===== config.mk =====
export PLATFORM = ihp-sg13g2
export DESIGN_NAME = mdu_iter
export DESIGN_NICKNAME = d
export VERILOG_FILES = /design/src/rtl/mdu_iter.sv
export SDC_FILE = /design/constraint.sdc
export NUM_CORES = 2
export LEC_CHECK = 0
export BUFFER_PORTS_ARGS = -buffer_cell sg13g2_buf_2
export CORE_UTILIZATION = 70
export DETAILED_ROUTE_END_ITERATION = 8
export PLACE_DENSITY = 0.86
export SETUP_SLACK_MARGIN = 0.15
export SYNTH_ARGS = -nofsm -noshare
export SYNTH_HDL_FRONTEND = slang
export SYNTH_SLANG_ARGS = --single-unit

===== constraint.sdc =====
create_clock -name clk -period 20.9 [get_ports clk]
set_clock_uncertainty 0.15 [all_clocks]
set_input_delay 4.18 -clock clk [delete_from_list [all_inputs] [get_ports clk]]
set_output_delay 4.18 -clock clk [all_outputs]
set_load 0.01 [all_outputs]

===== src/rtl/mdu_iter.sv =====
// Multi-cycle multiply/divide unit with private HI/LO; multiply is pipelined, divide is restoring radix-2.
// Define MDU_MADD_EN to add MADD/MADDU/MSUB/MSUBU accumulate ops (6-9); otherwise those codes are no-ops.
//
// state | meaning
// IDLE  | ready for a new op; MTHI/MTLO write here
// MUL   | product flowing through the multiply pipeline
// DIV   | one quotient bit per cycle on operand magnitudes
// FIX   | sign correction and HI/LO write of the divide result
module mdu_iter #(
  parameter int WIDTH      = 32,
  parameter int MUL_STAGES = 2
) (
  input  logic             clk,
  input  logic             resetn,
  input  logic             in_valid,
  output logic             in_ready,
  input  logic [3:0]       op,
  input  logic [WIDTH-1:0] a,
  input  logic [WIDTH-1:0] b,
  input  logic             flush,
  output logic             busy,
  output logic             done,
  output logic [WIDTH-1:0] hi,
  output logic [WIDTH-1:0] lo
);

  localparam logic [3:0] OP_MULT  = 4'd0;
  localparam logic [3:0] OP_MULTU = 4'd1;
  localparam logic [3:0] OP_DIV   = 4'd2;
  localparam logic [3:0] OP_DIVU  = 4'd3;
  localparam logic [3:0] OP_MTHI  = 4'd4;
  localparam logic [3:0] OP_MTLO  = 4'd5;
`ifdef MDU_MADD_EN
  localparam logic [3:0] OP_MADD  = 4'd6;
  localparam logic [3:0] OP_MADDU = 4'd7;
  localparam logic [3:0] OP_MSUB  = 4'd8;
  localparam logic [3:0] OP_MSUBU = 4'd9;
`endif

  localparam int CNT_W = $clog2(WIDTH);
  localparam logic [CNT_W-1:0] CNT_DIV = CNT_W'(WIDTH - 1);
  localparam logic [CNT_W-1:0] CNT_MUL = CNT_W'(MUL_STAGES - 1);

  typedef enum logic [1:0] {S_IDLE, S_MUL, S_DIV, S_FIX} state_t;

  state_t state, state_nxt;

  logic [3:0]         op_q;
  logic [WIDTH-1:0]   a_q, b_q, b_mag, quo, rem;
  logic [CNT_W-1:0]   cnt;
  logic [2*WIDTH-1:0] prod_pipe [MUL_STAGES];

  logic               accept, div_step, wr_hi, wr_lo;
  logic [WIDTH-1:0]   hi_nxt, lo_nxt;
  logic               op_is_mul, op_is_div, op_mul_signed, op_div_signed;
  logic [2*WIDTH-1:0] a_ext, b_ext, prod_in, prod_last, mul_res;
  logic [WIDTH-1:0]   a_mag_in, b_mag_in;
  logic [WIDTH:0]     rem_sh, rem_diff;
  logic               div_signed_q, q_neg, r_neg, div_by_zero;
  logic [WIDTH-1:0]   quo_fix, rem_fix;

  assign in_ready = (state == S_IDLE);
  assign busy     = (state != S_IDLE);

  always_comb begin
    op_is_div     = (op == OP_DIV) || (op == OP_DIVU);
    op_div_signed = (op == OP_DIV);
    op_is_mul     = (op == OP_MULT) || (op == OP_MULTU);
    op_mul_signed = (op == OP_MULT);
`ifdef MDU_MADD_EN
    op_is_mul     = op_is_mul || (op == OP_MADD) || (op == OP_MADDU) ||
                    (op == OP_MSUB) || (op == OP_MSUBU);
    op_mul_signed = op_mul_signed || (op == OP_MADD) || (op == OP_MSUB);
`endif
  end

  assign a_ext    = op_mul_signed ? {{WIDTH{a[WIDTH-1]}}, a} : {{WIDTH{1'b0}}, a};
  assign b_ext    = op_mul_signed ? {{WIDTH{b[WIDTH-1]}}, b} : {{WIDTH{1'b0}}, b};
  assign prod_in  = a_ext * b_ext;
  assign a_mag_in = (op_div_signed && a[WIDTH-1]) ? -a : a;
  assign b_mag_in = (op_div_signed && b[WIDTH-1]) ? -b : b;

  assign prod_last = prod_pipe[MUL_STAGES-1];

  always_comb begin
    mul_res = prod_last;
`ifdef MDU_MADD_EN
    case (op_q)
      OP_MADD, OP_MADDU: mul_res = {hi, lo} + prod_last;
      OP_MSUB, OP_MSUBU: mul_res = {hi, lo} - prod_last;
      default:           mul_res = prod_last;
    endcase
`endif
  end

  // rem < b_mag holds between steps, so bit WIDTH of the difference is the borrow
  assign rem_sh   = {rem, quo[WIDTH-1]};
  assign rem_diff = rem_sh - {1'b0, b_mag};

  assign div_signed_q = (op_q == OP_DIV);
  assign div_by_zero  = (b_q == '0);
  assign q_neg        = div_signed_q && (a_q[WIDTH-1] ^ b_q[WIDTH-1]);
  assign r_neg        = div_signed_q && a_q[WIDTH-1];
  assign quo_fix      = q_neg ? -quo : quo;
  assign rem_fix      = r_neg ? -rem : rem;

  always_ff @(posedge clk or negedge resetn) begin
    if (!resetn) state <= S_IDLE;
    else         state <= state_nxt;
  end

  always_comb begin
    state_nxt = state;
    accept    = 1'b0;
    div_step  = 1'b0;
    wr_hi     = 1'b0;
    wr_lo     = 1'b0;
    hi_nxt    = hi;
    lo_nxt    = lo;
    case (state)
      S_IDLE: begin
        if (in_valid && !flush) begin
          accept = 1'b1;
          if (op_is_mul) state_nxt = S_MUL;
          else if (op_is_div) state_nxt = S_DIV;
          else if (op == OP_MTHI) begin
            wr_hi  = 1'b1;
            hi_nxt = a;
          end else if (op == OP_MTLO) begin
            wr_lo  = 1'b1;
            lo_nxt = a;
          end
        end
      end
      S_MUL: begin
        if (flush) state_nxt = S_IDLE;
        else if (cnt == '0) begin
          wr_hi            = 1'b1;
          wr_lo            = 1'b1;
          {hi_nxt, lo_nxt} = mul_res;
          state_nxt        = S_IDLE;
        end
      end
      S_DIV: begin
        if (flush) state_nxt = S_IDLE;
        else begin
          div_step = 1'b1;
          if (cnt == '0) state_nxt = S_FIX;
        end
      end
      S_FIX: begin
        if (!flush) begin
          wr_hi  = 1'b1;
          wr_lo  = 1'b1;
          hi_nxt = div_by_zero ? a_q : rem_fix;
          lo_nxt = div_by_zero ? '1  : quo_fix;
        end
        state_nxt = S_IDLE;
      end
      default: state_nxt = S_IDLE;
    endcase
  end

  always_ff @(posedge clk or negedge resetn) begin
    if (!resetn) begin
      op_q  <= '0;
      a_q   <= '0;
      b_q   <= '0;
      b_mag <= '0;
      quo   <= '0;
      rem   <= '0;
      cnt   <= '0;
      for (int i = 0; i < MUL_STAGES; i++) prod_pipe[i] <= '0;
    end else begin
      for (int i = 1; i < MUL_STAGES; i++) prod_pipe[i] <= prod_pipe[i-1];
      if (accept) begin
        op_q         <= op;
        a_q          <= a;
        b_q          <= b;
        b_mag        <= b_mag_in;
        quo          <= a_mag_in;
        rem          <= '0;
        cnt          <= op_is_div ? CNT_DIV : CNT_MUL;
        prod_pipe[0] <= prod_in;
      end else begin
        if (state != S_IDLE && cnt != '0) cnt <= cnt - CNT_W'(1);
        if (div_step) begin
          if (!rem_diff[WIDTH]) begin
            rem <= rem_diff[WIDTH-1:0];
            quo <= {quo[WIDTH-2:0], 1'b1};
          end else begin
            rem <= rem_sh[WIDTH-1:0];
            quo <= {quo[WIDTH-2:0], 1'b0};
          end
        end
      end
    end
  end

  always_ff @(posedge clk or negedge resetn) begin
    if (!resetn) begin
      hi   <= '0;
      lo   <= '0;
      done <= 1'b0;
    end else begin
      if (wr_hi) hi <= hi_nxt;
      if (wr_lo) lo <= lo_nxt;
      done <= wr_hi || wr_lo;
    end
  end

endmodule

# [After elaboration in Yosys (flattened, before gate mapping)]
# Cells that the tools add are included.
[classes] n_addsub=6 multipliers=1 n_eq_ne=21 n_mux=59 n_bitwise=1 reduce_logical=22
[op_table] cell="two-way mux 32 bit" count=26
[op_table] cell="case mux 32 bit (3 select lines)" count=2
[op_table] cell="two-way mux 64 bit" count=2
[op_table] cell="negation 32 bit" count=4
[op_table] cell="multiplier 64 x 64 -> 64 bit" count=1
[op_table] cell="subtractor 33 x 32 -> 33 bit" count=1
[op_table] cell="zero test 32 bit" count=1
[op_table] cell="two-way mux 1 bit" count=16
[op_table] cell="two-way mux 5 bit" count=3
[op_table] cell="two-way mux 2 bit" count=7
[op_table] cell="== test 4 x 2 -> 1 bit, second input constant" count=3
[op_table] cell="inequality test 2 bit, second input constant" count=6
[op_table] cell="AND reduction 10 bit" count=1
[op_table] cell="AND reduction 9 bit" count=1
[op_table] cell="== test 4 x 3 -> 1 bit, second input constant" count=2
[op_table] cell="case mux 2 bit (4 select lines)" count=1
[op_table] cell="logical AND 1 bit" count=6
[op_table] cell="inequality test 2 x 1 -> 1 bit, second input constant" count=3
[op_table] cell="inequality test 3 bit, second input constant" count=2
[op_table] cell="case mux 1 bit (3 select lines)" count=2
[op_table] cell="nonzero test 2 bit" count=3
[op_table] cell="zero test 5 bit" count=1
[op_table] cell="nonzero test 5 bit" count=1
[op_table] cell="subtractor 5 x 1 -> 5 bit, second input constant" count=1
[op_table] cell="other kinds (11)" count=14
[word_totals] ff_bits=364 in_bits=72 out_inout_bits=67

# [Longest topological paths before layout]
[logic_depth] depth_word=8 ltp_mapped=59 depth_no_buf=42

# [Least setup slack after synthesis]
# No wires, ideal clock.
[synth_path] path_type="input-to-reg" from="input b[4]" to="register prod_pipe[126] (netlist name)" arrival_time_ps=9922 required_time_ps=20625 path_slack_ps=10703 stages=53 cell_sequence="buf_8 -> buf_16 -> buf_16 -> buf_8 -> nand2_1 -> xnor2_1 -> xnor2_1 -> nand2b_1 -> buf_1 -> xnor2_1 -> xnor2_1 -> buf_1 -> mux2_1 -> a21oi_1 -> a21o_1 -> buf_2 -> xor2_1 -> xnor2_1 -> [... 17 more ...] -> a21oi_2 -> o21ai_1 -> a21oi_2 -> o21ai_1 -> buf_4 -> a21oi_2 -> a21oi_1 -> o21ai_1 -> a221oi_1 -> o21ai_1 -> a22oi_1 -> o21ai_1 -> buf_4 -> a21oi_2 -> o21ai_1 -> nand3_1 -> mux2_1 -> nor3_2"
[synth_via] elab_chain_len=2
[synth_lines] element="start: declaration" line="19" source="input logic [WIDTH-1:0] b,"
[synth_lines] element="two-way mux 64 bit" line="78" source="assign b_ext = op_mul_signed ? {{WIDTH{b[WIDTH-1]}}, b} : {{WIDTH{1'b0}}, b};"
[synth_lines] element="multiplier 64 x 64 -> 64 bit" line="79" source="assign prod_in = a_ext * b_ext;"
[synth_lines] element="end: declaration" line="51" source="logic [2*WIDTH-1:0] prod_pipe [MUL_STAGES];"
# No other way between the ends.
# A chain may end at the register's enable or synchronous reset.

# [Worst setup path after layout]
[layout_path] from="input a[2]" to="register prod_pipe[126] (netlist name)"
[layout_via] elab_chain_len=2
[layout_lines] element="start: declaration" line="18" source="input logic [WIDTH-1:0] a,"
[layout_lines] element="two-way mux 64 bit" line="77" source="assign a_ext = op_mul_signed ? {{WIDTH{a[WIDTH-1]}}, a} : {{WIDTH{1'b0}}, a};"
[layout_lines] element="multiplier 64 x 64 -> 64 bit" line="79"
# No other way between the ends.

==> metrics.yaml <==
critical_path:
  cpMostUsedCell: "xnor2_1"
  timing.rr.end: "rem[4]$_DFFE_PN0P_"
  slowest_delay_ns: 0.57
  worst_setup_path_end_kind: "flip-flop"
  arrival_ns: 12.43
  reg2reg_from: "rem[0]$_DFFE_PN0P_"
  crit_required_ns: 20.90
  crit_fanout: 8
  crit_type: "primary input to flip-flop"
  reg2reg_depth: 45
  start_kind: "primary input"
  slowest_stage: "xor2_1"
  rrSetupSlack_ns: 13.88
placed_design:
  place_ws_ns: 8.56
  hpwl_um: 345000
  portBuffers: 138
  placed_cell_area_um2: 154000
  gp_congestion: 0.632
timing:
  final.setup.tns_ns: 0
  hold_viol: 0
  rsz0062_at_grt: "false"
  setup_viol: 0
  slew_violations: 0
  drv_fanout: 2
  slew_headroom_pct: 64.6
  fin_crit_sh_pct: 59.5
  fmax_mhz: 80.4
  finalCriticalPeriod_ns: 12.44
  tightest_slew_ns: 0.888
  layout_setup_ws_ns: 8.46
final_layout:
  ff_latch_area_um2: 17800
  design_area_um2: 157000
  fillers: 12500
  multiInputGateArea_um2: 126000
  area_delta_synth_final_pct: -5.37
  nets: 14100
  drive_gt1_share_pct: 2.07
global_route:
  grt_max_degree: 9
  grt_overflow: 0
  first_global_vias: 88300
  grt_use_total_pct: 18.3
  grt_pass1_wl_um: 608000
  grt_antenna_before_repair: 0
die:
  core_um2: 235000
  n_tap_cell: 0
  fp.dieW_um: 522
  num_io_pins: 139
  die_h_um: 522
  dieArea_um2: 272000
  start_util_pct: 70.4
  fp-row-count: 128
clock_tree:
  cts_tree: "built"
  cts_hold_buf: 0
  root_buffer: "buf_16"
  insertion_delay_ns: 0.27
  cts.htree.levels: 3
  postCtsSetupRepairBufs: 0
  path_clk_slew_ns: 0.02
  clk_path_buf_depth: 3
  cts_resized: 0
  numCtsBuffers: 55
  cts.sink_count: 363
detailed_routing:
  dr.pass1.iters: 5
  drt_iter0_drc: 9428
  wl_metal2_um: 176000
  ant_nets: 0
  routed_wl_um: 406000
  via_per_inst: 7.06
  wl_per_cell_um: 29.0
  drc: 0
  vias: 98800
  metal3_wirelength_um: 167000
  dr_wl_metal4_um: 60200
synthesis:
  synth_compound_area_share_pct: 19.8
  yosys_register_bits: 363
  synth_area_per_cell_um2: 11.3
  muxShareOfSynthArea_pct: 1.81
  synth_xor_area_share_pct: 26.1
  yosysWarnings: 1
  yosysUniqueCellTypes: 45
  ys_seq_area_share_pct: 10.7
  syn-cell-area_um2: 166000
  syn_nets: 14700
  synth-simple-area-share_pct: 28.4
  synth_comb_area_leader: "simple AND/OR/NAND/NOR gates"
  syn_inst: 14600
worst_hold_path:
  min_to: "mul_res[18]$_DFF_PN0_"
  min_from: "prod_pipe[82]$_DFFE_PN0P_"
  min_path_type: "flip-flop to flip-flop"
  min_path_cells: 0
outcome:
  violations: "max-fanout violations"
  status: "complete, but fails checks"
job:
  drv_cap: 0
layer usage:
layer | share of wire (%) | track usage [%]
Metal5 | 0.57 | 0.152
Metal2 | 43 | 43.2
Metal4 | 15 | 4.15
Metal3 | 41 | 27.3
area by class of cell:
class                           instances  area share [%]
Inverter                              361            1.26
Multi-Input combinational cell      12100            80.5
Antenna cell                            2         0.00694
Sequential cell                       363            11.3
Timing Repair Buffer                 1097            5.24
Clock buffer                           58            1.68
layout by cell type (no fill, tap or decap), types with 291 or more instances in the layout:
cell	Yosys	routed
xor2_1	782	782
a21o_1	324	324
xnor2_1	2202	2202
nor2_1	1092	1092
buf_1	1133	959
a21oi_1	942	942
a22oi_1	313	313
o21ai_1	1557	1557
dfrbpq_1	363	363
and2_1	332	332
inv_1	359	359
nand2b_1	291	291
or2_1	309	309
nand2_1	2293	2293
cell usage after synthesis (all sizes together):
master / instances / area, um^2
a21o: 327 / 4160
a21oi: 976 / 9040
a221oi: 148 / 2150
a22oi: 313 / 3400
and2: 334 / 3030
and3: 83 / 1050
and4: 56 / 815
buf: 1811 / 19700
dfrbpq: 363 / 17800
dlygate4sd2: 1 / 14.5
inv: 361 / 1970
mux2: 163 / 2960
mux4: 1 / 38.1
nand2: 2318 / 16900
nand2b: 291 / 2640
nand3: 272 / 2470
nand3b: 41 / 521
nand4: 244 / 2660
nor2: 1096 / 7970
nor2b: 220 / 2000
nor3: 211 / 1990
nor4: 69 / 838
o21ai: 1557 / 14100
or2: 309 / 2800
or3: 83 / 1060
or4: 16 / 232
xnor2: 2202 / 32000
xor2: 782 / 11400
state kept, by name, indices dropped and copies added, names as in the netlist:
register / flops
mul_res: 64
prod_pipe: 64
a_q: 32
b_q: 32
hi: 32
lo: 32
quo: 32
rem: 32
b_mag: 31
cnt: 5
op_q: 4
state: 2
done: 1
stage by stage:
stage                     util, %  hold slack [ns]  instances
after global routing         66.6           0.0613      14000
after floorplan                 -           0.0427      14600
final                        66.6           0.0567      14000
after CTS                    66.6           0.0543      14000
after global placement       65.5           0.0469      13900
after detailed placement     65.5           0.0465      13900
worst max-delay path, delay by kind of cell:
family	cells	cell delay, ns
xor+xnor	15	3.48
compound gates	18	2.65
buf+inv	6	1.12
simple gates	4	0.80
mux	1	0.18
worst max-delay path by stage:
stage,cells past startpoint,endpoint,start,slack [ns]
6_report,44,prod_pipe[126]$_DFFE_PN0P_,a[2],8.46
5_1_grt,48,prod_pipe[126]$_DFFE_PN0P_,b[2],8.13
4_1_cts,44,prod_pipe[126]$_DFFE_PN0P_,a[2],8.83
3_5_place_dp,44,prod_pipe[126]$_DFFE_PN0P_,a[2],8.56
3_3_place_gp,44,prod_pipe[126]$_DFFE_PN0P_,a[2],8.92
2_1_floorplan,53,prod_pipe[126]$_DFFE_PN0P_,b[4],10.70
cells by family after synthesis:
logic type / count (synthesis)
xor gates and xnor gates: 2984
buffers and inverters: 2173
muxes: 164
DFF: 363
AOI/OAI and AO/OA: 3321
and+or+nand+nor: 5643
Power is not shown: default switching activity piles up to over one toggle a cycle in this logic, so the estimate is an artifact.
